`config.mk`:
```
export PLATFORM = ihp-sg13g2
export DESIGN_NAME = pwm_multi_core
export DESIGN_NICKNAME = d
export VERILOG_FILES = /design/src/rtl/pwm_multi_core.sv
export SDC_FILE = /design/constraint.sdc
export NUM_CORES = 1
export LEC_CHECK = 0
export BUFFER_PORTS_ARGS = -buffer_cell sg13g2_buf_1
export CAP_MARGIN = 10
export CORE_MARGIN = 30
export CORE_UTILIZATION = 53
export DETAILED_ROUTE_END_ITERATION = 10
export GPL_TIMING_DRIVEN = 0
export PLACE_DENSITY = 0.78
export SYNTH_ARGS = -nofsm -noshare
export SYNTH_HDL_FRONTEND = slang
export SYNTH_SLANG_ARGS = --single-unit
```
`constraint.sdc`:
```
create_clock -name clk -period 1.52 [get_ports clk]
set_clock_uncertainty 0.2 [all_clocks]
set_input_delay 0.076 -clock clk [delete_from_list [all_inputs] [get_ports clk]]
set_output_delay 0.076 -clock clk [all_outputs]
set_load 0.02 [all_outputs]
```
`src/rtl/pwm_multi_core.sv`:
```
// pwm_multi_core: CH-channel PWM on one shared edge/center-aligned period counter with
// double-buffered period/duty/mode. Define PWM_DEADTIME_EN to add per-channel dead-time insertion.
module pwm_multi_core #(
    parameter int N    = 10,
    parameter int CH   = 4,
    parameter int DT_W = 6
) (
    input  logic            clk,
    input  logic            reset,
    input  logic            enable,
    input  logic [N-1:0]    period,
    input  logic [CH*N-1:0] duty,
    input  logic            mode,
    input  logic [DT_W-1:0] dead_time,
    input  logic            load_req,
    output logic            load_pending,
    output logic            load_done,
    output logic            period_tick,
    output logic [CH-1:0]   pwm_out,
    output logic [CH-1:0]   pwm_out_n
);

    // state | meaning
    // UP    | counter incrementing (edge mode, or rising half of center mode)
    // DOWN  | counter decrementing (falling half of center mode)
    typedef enum logic {UP = 1'b0, DOWN = 1'b1} dir_t;

    localparam logic [N-1:0] ONE = N'(1);
    localparam logic [N-1:0] TWO = N'(2);

    dir_t            dir, dir_nx;
    logic [N-1:0]    cnt, cnt_nx;
    logic [N-1:0]    p_act, p_stg, p_eff, p_new_eff;
    logic [CH*N-1:0] d_act, d_stg;
    logic            mode_act, mode_stg;
    logic            en_prev;
    logic            boundary, apply;
    logic [CH-1:0]   cmp, hi_nx, lo_nx;

    always_ff @(posedge clk or negedge reset) begin
        if (!reset) begin
            cnt     <= ONE;
            dir     <= UP;
            en_prev <= 1'b0;
        end else begin
            cnt     <= cnt_nx;
            dir     <= dir_nx;
            en_prev <= enable;
        end
    end

    always_comb begin
        boundary  = 1'b0;
        apply     = 1'b0;
        cnt_nx    = cnt;
        dir_nx    = dir;
        p_eff     = (p_act > ONE) ? p_act : ONE;
        p_new_eff = p_eff;

        // Periods of 0 or 1 collapse to a counter parked at 1 with a boundary every cycle.
        if (p_eff == ONE)
            boundary = 1'b1;
        else if (mode_act)
            boundary = (cnt == ONE && dir == DOWN) || !en_prev;
        else
            boundary = (cnt == p_eff);

        apply = load_pending && (!enable || boundary);
        if (apply)
            p_new_eff = (p_stg > ONE) ? p_stg : ONE;

        if (!enable || (apply && mode_stg != mode_act)) begin
            cnt_nx = ONE;
            dir_nx = UP;
        end else if (boundary) begin
            cnt_nx = (mode_act && p_new_eff != ONE) ? TWO : ONE;
            dir_nx = UP;
        end else if (!mode_act) begin
            cnt_nx = cnt + ONE;
        end else if (dir == UP) begin
            if (cnt >= p_eff) begin
                cnt_nx = cnt - ONE;
                dir_nx = DOWN;
            end else begin
                cnt_nx = cnt + ONE;
            end
        end else begin
            cnt_nx = cnt - ONE;
        end
    end

    always_comb begin
        cmp = '0;
        for (int k = 0; k < CH; k++)
            cmp[k] = (cnt <= d_act[k*N +: N]);
    end

    // Staging captures on load_req; apply always copies the staging seen before this cycle's request.
    always_ff @(posedge clk or negedge reset) begin
        if (!reset) begin
            p_act        <= '0;
            p_stg        <= '0;
            d_act        <= '0;
            d_stg        <= '0;
            mode_act     <= 1'b0;
            mode_stg     <= 1'b0;
            load_pending <= 1'b0;
            load_done    <= 1'b0;
            period_tick  <= 1'b0;
            pwm_out      <= '0;
            pwm_out_n    <= '0;
        end else begin
            if (load_req) begin
                p_stg    <= period;
                d_stg    <= duty;
                mode_stg <= mode;
            end
            if (apply) begin
                p_act    <= p_stg;
                d_act    <= d_stg;
                mode_act <= mode_stg;
            end
            load_pending <= load_req || (load_pending && !apply);
            load_done    <= apply;
            period_tick  <= enable && boundary;
            pwm_out      <= hi_nx;
            pwm_out_n    <= lo_nx;
        end
    end

`ifdef PWM_DEADTIME_EN
    localparam logic [DT_W-1:0] DT_ONE = DT_W'(1);
    localparam logic [DT_W-1:0] DT_MAX = '1;

    logic [DT_W-1:0] dt_act, dt_stg;
    logic [CH-1:0]   cmp_q;
    logic [DT_W-1:0] stab [CH];
    logic [DT_W-1:0] run  [CH];

    // run = cycles the compare result has held its current value before this one.
    always_comb begin
        hi_nx = '0;
        lo_nx = '0;
        for (int k = 0; k < CH; k++) begin
            run[k]   = (cmp[k] != cmp_q[k]) ? '0 : stab[k];
            hi_nx[k] = enable && cmp[k] && (run[k] >= dt_act);
            lo_nx[k] = enable && !cmp[k] && (run[k] >= dt_act);
        end
    end

    always_ff @(posedge clk or negedge reset) begin
        if (!reset) begin
            dt_act <= '0;
            dt_stg <= '0;
            cmp_q  <= '0;
            for (int k = 0; k < CH; k++)
                stab[k] <= '0;
        end else begin
            if (load_req)
                dt_stg <= dead_time;
            if (apply)
                dt_act <= dt_stg;
            cmp_q <= cmp;
            for (int k = 0; k < CH; k++)
                stab[k] <= (run[k] == DT_MAX) ? run[k] : run[k] + DT_ONE;
        end
    end
`else
    logic unused_dead_time;
    assign unused_dead_time = ^dead_time;
    assign hi_nx = enable ? cmp : '0;
    assign lo_nx = enable ? ~cmp : '0;
`endif

endmodule
```
=== Yosys cells after proc, flatten, opt, wreduce, memory -nomap -nowiden ===
Index checks and enable logic that the tools add are counted.

* Bitwise operators: 1
* Order comparisons: 7
* Multiplexer cells: 18
* Add/subtract/negate cells: 2
* Equal/unequal tests: 5
* Reductions and logical operators: 14

{| class="wikitable"
|+ Operators by type and width
! operator !! count
|-
| 2-to-1 mux 10 bit || 8
|-
| <= comparator 10 bit || 4
|-
| equality test 10 x 1 -> 1 bit, second input constant || 2
|-
| > comparator 10 x 1 -> 1 bit, second input constant || 2
|-
| adder 10 x 1 -> 10 bit, second input constant || 1
|-
| equality test 10 bit || 1
|-
| greater-or-equal comparator 10 bit || 1
|-
| != test 10 x 1 -> 1 bit, second input constant || 1
|-
| subtractor 10 x 1 -> 10 bit, second input constant || 1
|-
| 2-to-1 mux 4 bit || 2
|-
| 2-to-1 mux 1 bit || 7
|-
| logical AND 1 bit || 6
|-
| logical OR 1 bit || 4
|-
| NOT 4 bit || 1
|-
| logical NOT 1 bit || 3
|-
| nonzero test 3 bit || 1
|-
| 2-to-1 mux 2 bit || 1
|-
| != test 1 bit || 1
|}

* Output and inout bits: 11
* Input bits: 61
* Register bits after elaboration: 125

=== Depth between registers and ports, before layout ===
Gate-level depths: netlist of run 1.

* Depth in word-level cells: 13
* Gate-level depth with buffers: 11
* Gate-level depth less buffers: 7

=== Worst setup path after synthesis of run 1 ===
No wires, ideal clock.

* Path kind: flip-flop to flip-flop
* Start: reg cnt[8]
* End: reg mode_act
* Setup time: 0.122 ns
* Path buffers: 4
* Stages on the path, launching flop included: 12
* Path slack: -0.162 ns
* Arrival: 1.360 ns
* Cells stage by stage: dfrbpq_1 -> buf_8 -> xnor2_1 -> nand4_1 -> nor4_2 -> a221oi_1 -> buf_4 -> nand2_2 -> and2_2 -> buf_16 -> buf_16 -> mux2_1

* Cells in the longest elaborated chain, start to end: 7
* Elaborated cells on any way between the ends: 8

{| class="wikitable"
|+ RTL lines
! what !! RTL line !! text
|-
| start: declaration || 32 || <nowiki>logic [N-1:0] cnt, cnt_nx;</nowiki>
|-
| start signal: assignment || 46 || <nowiki>cnt <= cnt_nx;</nowiki>
|-
| equality test 10 x 1 -> 1 bit || 64 || <nowiki>boundary = (cnt == ONE && dir == DOWN) || !en_prev;</nowiki>
|-
| logical AND 1 bit || 64 ||
|-
| logical OR 1 bit || 64 ||
|-
| 2-to-1 mux 1 bit (*) || 63 || <nowiki>else if (mode_act)</nowiki>
|-
| 2-to-1 mux 1 bit (*) || 61 || <nowiki>if (p_eff == ONE)</nowiki>
|-
| logical OR 1 bit (*) || 68 || <nowiki>apply = load_pending && (!enable || boundary);</nowiki>
|-
| logical AND 1 bit (*) || 68 ||
|-
| end signal: assignment || 121 || <nowiki>mode_act <= mode_stg;</nowiki>
|-
| end: declaration || 35 || <nowiki>logic mode_act, mode_stg;</nowiki>
|}

Every way passes the cells marked *; elsewhere a longest branch is shown, timed or not.
A chain may end at the register's enable or synchronous reset.

=== Worst setup path after layout of run 1 ===
* Start: reg p_act[4]
* End: reg cnt[4]

* Cells in the longest elaborated chain, start to end: 10
* Elaborated cells on any way between the ends: 16

{| class="wikitable"
|+ RTL lines
! what !! RTL line !! text
|-
| start: declaration || 33 || <nowiki>logic [N-1:0] p_act, p_stg, p_eff, p_new_eff;</nowiki>
|-
| start signal: assignment || 119 || <nowiki>p_act <= p_stg;</nowiki>
|-
| > comparator 10 x 1 -> 1 bit || 57 || <nowiki>p_eff = (p_act > ONE) ? p_act : ONE;</nowiki>
|-
| 2-to-1 mux 10 bit (*) || 57 ||
|-
| branches (longest 7 deep; another with greater-or-equal comparator 10 bit) || -- ||
|-
| 2-to-1 mux 10 bit (*) || 72 || <nowiki>if (!enable || (apply && mode_stg != mode_act)) begin</nowiki>
|-
| via cnt_nx[4] || 32 ||
|}

Mark *: on every way through the listed nets, which the timed path passes.

==> metrics.txt, run 1 <==
# TYPE chip_impl_metric gauge
chip_impl_info{name="worstSetupEndpointType",value="register"} 1
chip_impl_metric{name="r2r_setup_slack",unit="ns"} -0.50
chip_impl_metric{name="fp.dieH",unit="µm"} 205
chip_impl_metric{name="max_slew.worst_pin.slew",unit="ns"} 0.411
chip_impl_metric{name="layout_nets",unit=""} 866
chip_impl_metric{name="synthesis.nets",unit=""} 591
chip_impl_metric{name="drt.antenna.violating_nets",unit=""} 0
chip_impl_metric{name="timing.critical_path.arrival",unit="ns"} 2.06
chip_impl_info{name="hold_path_class",value="in2reg"} 1
chip_impl_metric{name="grt.overflow.total",unit=""} 0
chip_impl_info{name="layout.cells.most_common",value="sg13g2_buf_1"} 1
chip_impl_info{name="run_status",value="finished with violations"} 1
chip_impl_info{name="tritoncts",value="done"} 1
chip_impl_metric{name="htree_num_levels",unit=""} 5
chip_impl_metric{name="effective_utilization_at_floorplan",unit="%"} 53.6
chip_impl_metric{name="detailed_place_hpwl",unit="µm"} 16500
chip_impl_metric{name="antenna_found_initial",unit=""} 0
chip_impl_metric{name="drt-pass1-iter-count",unit=""} 6
chip_impl_metric{name="antennaDiodeCount",unit=""} 0
chip_impl_metric{name="layout_worst_path_cycle_share",unit="%"} 133
chip_impl_metric{name="tapcell.inserted",unit=""} 0
chip_impl_info{name="min_delay_worst_endpoint",value="d_stg[19]"} 1
chip_impl_metric{name="clk_path_buf_depth",unit=""} 3
chip_impl_metric{name="total_power",unit="µW"} 11600
chip_impl_info{name="holdCritStartpoint",value="duty[19]"} 1
chip_impl_metric{name="worst-endpoint-required",unit="ns"} 1.55
chip_impl_info{name="path_class",value="reg2reg"} 1
chip_impl_metric{name="synth.lib_cells_used.distinct",unit=""} 33
chip_impl_metric{name="fmaxAchievable",unit="MHz"} 494
chip_impl_metric{name="grt_start_max_net_pins",unit=""} 17
chip_impl_metric{name="layout-drive-gt1-share",unit="%"} 19.7
chip_impl_info{name="critPathMostFrequentCell",value="sg13g2_buf_8"} 1
chip_impl_metric{name="design_area",unit="mm²"} 0.0158
chip_impl_metric{name="yosys_warnings",unit=""} 1
chip_impl_metric{name="crit_fanout",unit=""} 6
chip_impl_metric{name="vias_per_cell",unit=""} 7.00
chip_impl_metric{name="fin_util",unit="%"} 76.0
chip_impl_metric{name="grt_pass1_wl",unit="µm"} 40000
chip_impl_info{name="violations",value="fanout limit, setup timing"} 1
chip_impl_metric{name="dpl.cell_count",unit=""} 638
chip_impl_info{name="clockRootBuffer",value="sg13g2_buf_8"} 1
chip_impl_metric{name="clock_buffer_count_from_cts",unit=""} 49
chip_impl_metric{name="boundaryPins",unit=""} 72
chip_impl_metric{name="core_area",unit="mm²"} 0.0208
chip_impl_metric{name="floorplan.rows",unit=""} 38
chip_impl_metric{name="min_delay_path_depth",unit=""} 3
chip_impl_metric{name="globalplace.congestion",unit=""} 0.503
chip_impl_metric{name="worst_skew_pair.late_latency",unit="ns"} 0.37
chip_impl_metric{name="static-leakage-power",unit="µW"} 0.506
chip_impl_metric{name="grt.total_usage",unit="%"} 8.45
chip_impl_metric{name="area.growth.synth_to_final",unit="%"} 41.8
chip_impl_info{name="startpoint_type",value="register"} 1
chip_impl_metric{name="number_of_slew_limit_violations_in_the_final_report",unit=""} 0
chip_impl_metric{name="drc_errors",unit=""} 0
chip_impl_info{name="reg2reg_to",value="cnt[4]"} 1
chip_impl_metric{name="tritoncts_sink_count",unit=""} 125
chip_impl_info{name="dominantRegCellSynth",value="sg13g2_dfrbpq_1"} 1
chip_impl_metric{name="worstSetupPathDepth",unit=""} 14
chip_impl_metric{name="post_dp_cell_area",unit="mm²"} 0.0119
chip_impl_metric{name="layoutNonFillerInstCount",unit=""} 806
chip_impl_metric{name="die-area",unit="mm²"} 0.0420
chip_impl_metric{name="ys_ff_latch",unit=""} 125
chip_impl_metric{name="netlist_area_before_placement",unit="mm²"} 0.0111
chip_impl_info{name="unrepaired_setup_endpoints_after_global_routing",value="true"} 1
chip_impl_metric{name="fillCellCount",unit=""} 686
chip_impl_info{name="final_cell_mix",value="sg13g2_buf_1 (136), sg13g2_dfrbpq_1 (114), sg13g2_mux2_1 (105), sg13g2_buf_8 (59), sg13g2_dlygate4sd3_1 (59)"} 1
chip_impl_metric{name="cp.buffers_inverters",unit=""} 7
chip_impl_metric{name="chipWidth",unit="µm"} 205
chip_impl_metric{name="hold_viol",unit=""} 0
chip_impl_metric{name="detail_route.iter0.violations",unit=""} 421
chip_impl_info{name="worstPathCellList",value="buf_8 -> buf_8 -> nand2b_1 -> nand2_2 -> nor4_2 -> buf_1 -> a221oi_1 -> buf_2 -> buf_8 -> buf_16 -> buf_8 -> or3_1 -> and3_1 -> nor3_2"} 1
chip_impl_metric{name="irDropWorstVdd",unit="µV"} 6520
chip_impl_metric{name="detailroute.via_count",unit=""} 5644
chip_impl_metric{name="drt-wirelength-per-cell",unit="µm"} 37.4
chip_impl_metric{name="synth_seq_area_share",unit="%"} 55.1
chip_impl_metric{name="r2r.worst_path.cells",unit=""} 14
chip_impl_metric{name="fanout_violations",unit=""} 1
chip_impl_info{name="cp_slowest_cell",value="sg13g2_dfrbpq_2"} 1
chip_impl_metric{name="finalSetupViolations",unit=""} 73
chip_impl_metric{name="postSynthCellCount",unit=""} 530
chip_impl_metric{name="power_density",unit="mW/mm²"} 736
chip_impl_metric{name="postSynthAreaPerCell",unit="µm²"} 21.0
chip_impl_metric{name="clkSlewWorstSetupHoldPaths",unit="ns"} 0.02
chip_impl_metric{name="period_minus_slack",unit="ns"} 2.02
chip_impl_metric{name="max_stage_delay",unit="ns"} 0.21
chip_impl_metric{name="drt_wl_total",unit="µm"} 30100
chip_impl_metric{name="numPortBuffers",unit=""} 64
chip_impl_info{name="path_delay_family",value="simple AND/OR/NAND/NOR gates"} 1
chip_impl_metric{name="worst_slew_margin_rel",unit="%"} 83.6
chip_impl_metric{name="number_of_global_route_vias_before_repair",unit=""} 5468
chip_impl_metric{name="max_cap_violations",unit=""} 0
chip_impl_metric{name="postLayoutSetupSlackWorst",unit="ns"} -0.504
chip_impl_metric{name="final.hold.worst_slack",unit="ns"} 0.0535
chip_impl_info{name="rr_startpoint",value="p_act[4]"} 1
## worst reg2reg max path, stage by stage (launching register included)
cell and delay [ns]:
sg13g2_dfrbpq_2 0.21, sg13g2_buf_8 0.09, sg13g2_buf_8 0.06, sg13g2_nand2b_1 0.09, sg13g2_nand2_2 0.09, sg13g2_nor4_2 0.21
sg13g2_buf_1 0.13, sg13g2_a221oi_1 0.08, sg13g2_buf_2 0.13, sg13g2_buf_8 0.09, sg13g2_buf_16 0.08, sg13g2_buf_8 0.07
sg13g2_or3_1 0.17, sg13g2_and3_1 0.10, sg13g2_nor3_2 0.08
## where the power goes
group          switching [µW]  total, µW  internal, µW
sequential                326       5410          5080
combinational             755       1800          1040
clock                    1290       4410          3120
total                    2370      11600          9250
## stage by stage
stage               TNS [ns]  worst slack [ns]
finish                -30.35            -0.504
global route          -36.66            -0.604
detailed placement    -37.56            -0.715
global placement     -226.94             -1.74
floorplan              -4.44           -0.0894
CTS                   -16.46            -0.312
## worst max-delay path by stage
| stage | to | slack, ns | start |
|---|---|---|---|
| after floorplan | mode_act | -0.09 | cnt[8] |
| after global placement | load_done | -1.74 | reset |
| after detailed placement | d_act[12] | -0.72 | cnt[7] |
| after CTS | cnt[9] | -0.31 | p_act[5] |
| after global routing | cnt[6] | -0.60 | p_act[6] |
| final | cnt[4] | -0.50 | p_act[4] |
## layout make-up
type	count	area (µm²)	share of cell area [%]
Timing Repair Buffer	228	2870	18.2
Inverter	26	163	1.04
Multi-Input combinational cell	348	4500	28.5
Clock inverter	3	16.3	0.104
Buffer	27	577	3.66
Sequential cell	125	6140	39.0
Clock buffer	49	1500	9.54
## sequential cells by signal, indices dropped and copies added, names as in the netlist, 4 cells and up
signal	count
cnt	10
d_act	40
d_stg	40
pwm_out	4
p_act	10
p_stg	10
pwm_out_n	4
## layer usage
layer   global-route usage [%]  up-vias  wire length, µm
Metal2                    21.6     2572            14600
Metal3                    12.0      518            11300
Metal5                       0        -               43
Metal4                    1.41       15             4160
Metal1                       -     2539                -
## synth_stat cells (12+ instances only)
master           number  area, µm²
sg13g2_dfrbpq_1     125       6120
sg13g2_nand2_1       12       87.1
sg13g2_a21oi_1       23        209
sg13g2_inv_1         26        142
sg13g2_nor2_1        31        225
sg13g2_nor3_1        13        118
sg13g2_nand2b_1      20        181
sg13g2_nor2b_1       20        181
sg13g2_a221oi_1      13        189
sg13g2_o21ai_1       33        299
sg13g2_mux2_1       105       1910
## what timing repair did
action	CTS	global route
hold endpoints to repair	59	1
gates resized for setup	100	51
hold buffers	58	1
setup endpoints to repair	72	81
cloned	0	0
pin swaps	36	37
setup buffers	38	29
## cell families after synthesis
kind of cell / Yosys count / share of synthesized area [%]
mux: 105 / 17.1
simple gates: 147 / 12.5
compound gates: 87 / 8.20
buf+inv: 57 / 5.95
flops: 125 / 55.1
xor+xnor: 9 / 1.17
Note: power is estimated with default switching activity, not from simulation.
==> inputs of run 2 (changes only) <==
- CELL_PAD_IN_SITES_DETAIL_PLACEMENT: default -> 0
- CELL_PAD_IN_SITES_GLOBAL_PLACEMENT: default -> 1
- CORE_UTILIZATION: 53 -> 52
- PLACE_DENSITY: 0.78 -> default
- PLACE_DENSITY_LB_ADDON: default -> 0.1
- clock period: 1.52 -> 2.5 ns (I/O delays scaled with it)
==> metrics.txt, run 2 (same netlist as run 1, synthesis figures left out) <==
# TYPE chip_impl_metric gauge
chip_impl_info{name="hold_path_class",value="in2async"} 1
chip_impl_metric{name="clkSlewWorstSetupHoldPaths",unit="ns"} 0.02
chip_impl_info{name="final_cell_mix",value="sg13g2_dfrbpq_1 (125), sg13g2_buf_1 (119), sg13g2_mux2_1 (105), sg13g2_dlygate4sd3_1 (54), sg13g2_buf_8 (34)"} 1
chip_impl_metric{name="antenna_found_initial",unit=""} 0
chip_impl_info{name="startpoint_type",value="register"} 1
chip_impl_metric{name="postLayoutSetupSlackWorst",unit="ns"} 0.191
chip_impl_metric{name="number_of_slew_limit_violations_in_the_final_report",unit=""} 0
chip_impl_metric{name="crit_fanout",unit=""} 8
chip_impl_metric{name="power_density",unit="mW/mm²"} 466
chip_impl_metric{name="worst-endpoint-required",unit="ns"} 2.54
chip_impl_metric{name="irDropWorstVdd",unit="µV"} 13000
chip_impl_metric{name="fmaxAchievable",unit="MHz"} 433
chip_impl_metric{name="drt_wl_total",unit="µm"} 22500
chip_impl_info{name="cp_slowest_cell",value="sg13g2_nand4_1"} 1
chip_impl_metric{name="finalSetupViolations",unit=""} 0
chip_impl_metric{name="detailedPlace.worstSlack",unit="ns"} 0.147
chip_impl_metric{name="grt.total_usage",unit="%"} 7.22
chip_impl_metric{name="worst_slew_margin_rel",unit="%"} 88.2
chip_impl_metric{name="tapcell.inserted",unit=""} 0
chip_impl_metric{name="core_area",unit="mm²"} 0.0210
chip_impl_info{name="tritoncts",value="done"} 1
chip_impl_info{name="unrepaired_setup_endpoints_after_global_routing",value="false"} 1
chip_impl_metric{name="timing.critical_path.arrival",unit="ns"} 2.35
chip_impl_metric{name="drc_errors",unit=""} 0
chip_impl_metric{name="fp.dieH",unit="µm"} 206
chip_impl_metric{name="htree_num_levels",unit=""} 5
chip_impl_metric{name="fanout_violations",unit=""} 1
chip_impl_metric{name="layout_nets",unit=""} 805
chip_impl_metric{name="postCtsSetupBuffers",unit=""} 0
chip_impl_metric{name="static-leakage-power",unit="µW"} 0.550
chip_impl_metric{name="boundaryPins",unit=""} 72
chip_impl_info{name="run_status",value="finished with violations"} 1
chip_impl_metric{name="hold_viol",unit=""} 0
chip_impl_metric{name="cp.buffers_inverters",unit=""} 6
chip_impl_info{name="path_delay_family",value="buffers and inverters"} 1
chip_impl_metric{name="die-area",unit="mm²"} 0.0425
chip_impl_metric{name="antennaDiodeCount",unit=""} 0
chip_impl_metric{name="drt-pass1-iter-count",unit=""} 4
chip_impl_metric{name="timing.setup.tns",unit="ns"} 0
chip_impl_metric{name="max_cap_violations",unit=""} 0
chip_impl_metric{name="clock_buffer_count_from_cts",unit=""} 49
chip_impl_metric{name="effective_utilization_at_floorplan",unit="%"} 53.1
chip_impl_metric{name="numPortBuffers",unit=""} 64
chip_impl_metric{name="grt_start_max_net_pins",unit=""} 17
chip_impl_info{name="layout.cells.most_common",value="sg13g2_dfrbpq_1"} 1
chip_impl_info{name="violations",value="fanout limit"} 1
chip_impl_info{name="worstSetupEndpointType",value="register"} 1
chip_impl_metric{name="globalplace.congestion",unit=""} 0.510
chip_impl_metric{name="vias_per_cell",unit=""} 6.19
chip_impl_metric{name="max_stage_delay",unit="ns"} 0.23
chip_impl_metric{name="clk_path_buf_depth",unit=""} 3
chip_impl_metric{name="drt-wirelength-per-cell",unit="µm"} 30.2
chip_impl_info{name="reg.largest.list",value="d_act x40, d_stg x40"} 1
chip_impl_metric{name="grt.overflow.total",unit=""} 0
chip_impl_info{name="worstPathCellList",value="buf_4 -> buf_1 -> nand2b_1 -> nand4_1 -> nor4_2 -> a221oi_1 -> buf_4 -> nand2_2 -> and2_2 -> buf_16 -> buf_16 -> buf_1 -> mux2_1"} 1
chip_impl_metric{name="detailroute.via_count",unit=""} 4611
chip_impl_metric{name="drt.antenna.violating_nets",unit=""} 0
chip_impl_info{name="path_class",value="reg2reg"} 1
chip_impl_metric{name="period_minus_slack",unit="ns"} 2.31
chip_impl_metric{name="worst_skew_pair.late_latency",unit="ns"} 0.36
chip_impl_metric{name="chipWidth",unit="µm"} 206
chip_impl_info{name="clockRootBuffer",value="sg13g2_buf_8"} 1
chip_impl_metric{name="tritoncts_sink_count",unit=""} 125
chip_impl_metric{name="layout_worst_path_cycle_share",unit="%"} 92.4
chip_impl_metric{name="layout-drive-gt1-share",unit="%"} 9.93
chip_impl_metric{name="grt_pass1_wl",unit="µm"} 34800
chip_impl_metric{name="number_of_global_route_vias_before_repair",unit=""} 4909
chip_impl_metric{name="floorplan.rows",unit=""} 38
chip_impl_metric{name="max_slew.worst_pin.slew",unit="ns"} 0.295
chip_impl_metric{name="area.growth.synth_to_final",unit="%"} 28.7
chip_impl_metric{name="detail_route.iter0.violations",unit=""} 174
chip_impl_metric{name="detailed_place_hpwl",unit="µm"} 16500
-- run 2: cell count changes in the layout (fill, tap and decap cells not counted), sizes merged --
cell / change
buf: -56
dlygate4sd3: -5
-- run 2: repair_timing --
item                                    CTS  global route
endpoints found under the hold margin    54             0
gates resized for setup                   0             1
hold buffers                             54             0
endpoints found under the setup margin    0             8
-- run 2: cell type report --
type                       instances  area, µm²
clock buffer                      49       1500
fill                             922       6640
timing repair buffer             163       1670
sequential                       125       6120
clock inverter                     3       16.3
buffer                            31        521
inverter                          26        142
multi-input combinational        348       4340
-- run 2: stage by stage --
step	cells	util, %	power, µW	cell area, µm²	hold WS, ns
global placement	594	55.3	3970	11600	0.0211
finish	745	68.3	6670	14300	0.0346
detailed placement	639	56.8	4000	11900	0.0300
global route	745	68.3	6890	14300	0.0251
CTS	745	68.3	6700	14300	0.0204
floorplan	530	-	3760	11100	-0.0428
-- run 2: metal layers --
layer   wire (µm)  global-route usage (%)  vias up
Metal5         16                       0        -
Metal2      12000                    17.5     2106
Metal3       9890                    11.7       87
Metal4        570                   0.259        3
Metal1          -                       -     2415
-- run 2: worst min-delay path: stages --
cell	delay [ns]
sg13g2_buf_1	0.05
sg13g2_buf_1	0.13
sg13g2_buf_1	0.16
-- run 2: power by group --
part           total [µW]  internal (µW)  switching [µW]
sequential           3260           3080             172
combinational         778            457             321
clock                2640           1900             744
-- run 2: worst paths after layout --
path,start,endpoint,slack [ns],cells after the start
setup / recovery,cnt[7],d_act[29],0.19,13
hold / removal,reset,pwm_out_n[3],0.03,3
setup reg to reg,cnt[7],d_act[29],0.19,13
hold reg to reg,d_stg[14],d_act[14],0.11,1
max in group asynchronous,reset,pwm_out_n[1],1.49,5
min in group clk,enable,en_prev,0.04,2
==> inputs of run 3 (changes only) <==
- CORE_MARGIN: 30 -> 20
- CORE_UTILIZATION: 52 -> 49
- clock period: 2.5 -> 2.3 ns (I/O delays scaled with it)
==> metrics.txt, run 3 (same netlist as run 1, synthesis figures left out) <==
# TYPE chip_impl_metric gauge
chip_impl_metric{name="tritoncts_sink_count",unit=""} 125
chip_impl_metric{name="design_area",unit="mm²"} 0.0144
chip_impl_metric{name="core_area",unit="mm²"} 0.0221
chip_impl_metric{name="power_density",unit="mW/mm²"} 506
chip_impl_metric{name="antennaDiodeCount",unit=""} 0
chip_impl_metric{name="fp.dieH",unit="µm"} 191
chip_impl_info{name="tritoncts",value="done"} 1
chip_impl_info{name="startpoint_type",value="register"} 1
chip_impl_metric{name="layoutNonFillerInstCount",unit=""} 748
chip_impl_metric{name="floorplan.rows",unit=""} 39
chip_impl_metric{name="period_minus_slack",unit="ns"} 2.10
chip_impl_metric{name="drt-wirelength-per-cell",unit="µm"} 29.5
chip_impl_metric{name="dpl.cell_count",unit=""} 639
chip_impl_metric{name="tapcell.inserted",unit=""} 0
chip_impl_metric{name="worst_skew_pair.late_latency",unit="ns"} 0.37
chip_impl_info{name="final_cell_mix",value="sg13g2_dfrbpq_1 (125), sg13g2_buf_1 (116), sg13g2_mux2_1 (105), sg13g2_dlygate4sd3_1 (55), sg13g2_buf_8 (34)"} 1
chip_impl_metric{name="numPortBuffers",unit=""} 64
chip_impl_info{name="worstSetupEndpointType",value="register"} 1
chip_impl_metric{name="detailed_place_hpwl",unit="µm"} 15900
chip_impl_info{name="reg.largest.list",value="d_act x40, d_stg x40"} 1
chip_impl_metric{name="fin_util",unit="%"} 64.8
chip_impl_metric{name="layout-drive-gt1-share",unit="%"} 10.6
chip_impl_metric{name="sequential_cell_area",unit="mm²"} 0.00612
chip_impl_metric{name="crit_fanout",unit=""} 8
chip_impl_info{name="setup.worst_path.start",value="cnt[5]"} 1
chip_impl_metric{name="area.growth.synth_to_final",unit="%"} 29.1
chip_impl_metric{name="multi_input_comb_area",unit="mm²"} 0.00434
chip_impl_metric{name="drt.antenna.violating_nets",unit=""} 0
chip_impl_info{name="unrepaired_setup_endpoints_after_global_routing",value="false"} 1
chip_impl_metric{name="finalSetupViolations",unit=""} 0
chip_impl_metric{name="layout_worst_path_cycle_share",unit="%"} 91.4
chip_impl_metric{name="antenna_found_initial",unit=""} 0
chip_impl_metric{name="vias_per_cell",unit=""} 6.24
chip_impl_metric{name="boundaryPins",unit=""} 72
chip_impl_metric{name="drt-pass1-iter-count",unit=""} 4
chip_impl_metric{name="post_dp_cell_area",unit="mm²"} 0.0119
chip_impl_info{name="layout.cells.most_common",value="sg13g2_dfrbpq_1"} 1
chip_impl_metric{name="chipWidth",unit="µm"} 191
chip_impl_info{name="clockRootBuffer",value="sg13g2_buf_8"} 1
chip_impl_metric{name="drt_wl_total",unit="µm"} 22000
chip_impl_metric{name="clock_buffer_count_from_cts",unit=""} 49
chip_impl_metric{name="irDropWorstVdd",unit="µV"} 7260
chip_impl_metric{name="grt_pass1_wl",unit="µm"} 34600
chip_impl_info{name="rr_startpoint",value="cnt[5]"} 1
chip_impl_metric{name="fanout_violations",unit=""} 1
chip_impl_metric{name="grt.overflow.total",unit=""} 0
chip_impl_info{name="hold_path_class",value="in2reg"} 1
chip_impl_metric{name="globalplace.congestion",unit=""} 0.503
chip_impl_metric{name="grt.total_usage",unit="%"} 8.42
chip_impl_info{name="path_class",value="reg2reg"} 1
chip_impl_metric{name="fmaxAchievable",unit="MHz"} 476
chip_impl_metric{name="drc_errors",unit=""} 0
chip_impl_metric{name="die-area",unit="mm²"} 0.0364
chip_impl_metric{name="max_slew.worst_pin.slew",unit="ns"} 0.299
chip_impl_metric{name="timing.critical_path.arrival",unit="ns"} 2.14
chip_impl_metric{name="layout_nets",unit=""} 808
chip_impl_metric{name="number_of_global_route_vias_before_repair",unit=""} 5025
chip_impl_metric{name="clk_path_buf_depth",unit=""} 3
chip_impl_metric{name="grt_start_max_net_pins",unit=""} 17
chip_impl_metric{name="hold_viol",unit=""} 0
chip_impl_metric{name="htree_num_levels",unit=""} 5
chip_impl_info{name="run_status",value="finished with violations"} 1
chip_impl_metric{name="number_of_slew_limit_violations_in_the_final_report",unit=""} 0
chip_impl_metric{name="clkSlewWorstSetupHoldPaths",unit="ns"} 0.02
chip_impl_info{name="holdCritStartpoint",value="load_req"} 1
chip_impl_metric{name="worst_slew_margin_rel",unit="%"} 88.1
chip_impl_metric{name="worst-endpoint-required",unit="ns"} 2.34
chip_impl_info{name="violations",value="fanout limit"} 1
chip_impl_metric{name="fillCellCount",unit=""} 1044
chip_impl_metric{name="detailroute.via_count",unit=""} 4666
chip_impl_metric{name="static-leakage-power",unit="µW"} 0.614
chip_impl_metric{name="effective_utilization_at_floorplan",unit="%"} 50.2
chip_impl_metric{name="max_cap_violations",unit=""} 0
chip_impl_metric{name="detail_route.iter0.violations",unit=""} 204
## run 3: changes by cell type in the layout (fill, tap and decap cells not counted)
cell / previous run / this run
sg13g2_buf_2: 9 / 14
sg13g2_buf_1: 119 / 116
sg13g2_dlygate4sd3_1: 54 / 55
## run 3: cell type report
cell class | instances | area share (%)
Clock buffer | 49 | 10.5
Inverter | 26 | 0.986
Clock inverter | 3 | 0.114
Buffer | 31 | 3.63
Sequential cell | 125 | 42.7
Timing Repair Buffer | 166 | 11.9
Multi-Input combinational cell | 348 | 30.2
## run 3: where the power goes
part / internal [µW] / total [µW] / switching (µW)
Sequential: 3350 / 3530 / 181
Combinational: 501 / 852 / 351
Clock: 2060 / 2880 / 816
Total: 5910 / 7260 / 1350
## run 3: metrics by stage
stage / TNS (ns) / total power (µW) / hold slack [ns] / worst slack, ns
4_1_cts: 0 / 7290 / 0.00477 / 0.0171
2_1_floorplan: 0 / 4090 / -0.0528 / 0.618
3_5_place_dp: -0.198 / 4340 / 0.00938 / -0.0272
5_1_grt: 0 / 7520 / 0.0342 / 0.0492
3_3_place_gp: -134.50 / 4320 / 0.0108 / -1.11
6_report: 0 / 7260 / 0.0316 / 0.198
## run 3: timing repair
item | 4_1_cts | 5_1_grt
endpoints found under the setup margin | 12 | 40
setup buffers | 0 | 1
hold buffers | 54 | 1
resized for setup | 2 | 4
hold endpoints to repair | 54 | 1
pin swaps | 0 | 1
## run 3: worst max-delay path, stage by stage, from the launching register on
cell,delay [ns]
sg13g2_dfrbpq_1,0.17
sg13g2_buf_2,0.09
sg13g2_buf_1,0.18
sg13g2_nor4_1,0.18
sg13g2_nand2_1,0.13
sg13g2_o21ai_1,0.12
sg13g2_a221oi_1,0.09
sg13g2_buf_4,0.12
sg13g2_nand2_2,0.05
sg13g2_and2_2,0.13
sg13g2_buf_16,0.10
sg13g2_buf_16,0.08
sg13g2_buf_2,0.15
sg13g2_mux2_1,0.19
## run 3: metal layers
layer / routed length (µm) / up-vias / global-route usage [%]
Metal5: 0 / - / 0
Metal4: 690 / 0 / 0.407
Metal3: 9810 / 112 / 13.2
Metal2: 11500 / 2130 / 20.9
Metal1: - / 2424 / -
## run 3: worst paths after layout
check	to	slack, ns	cells after the start
max	d_act[14]	0.20	13
min	d_stg[23]	0.03	3
max reg2reg	d_act[14]	0.20	13
min reg2reg	d_act[31]	0.11	1
max in group asynchronous	p_stg[4]	1.22	5
min in group asynchronous	d_stg[15]	0.06	3
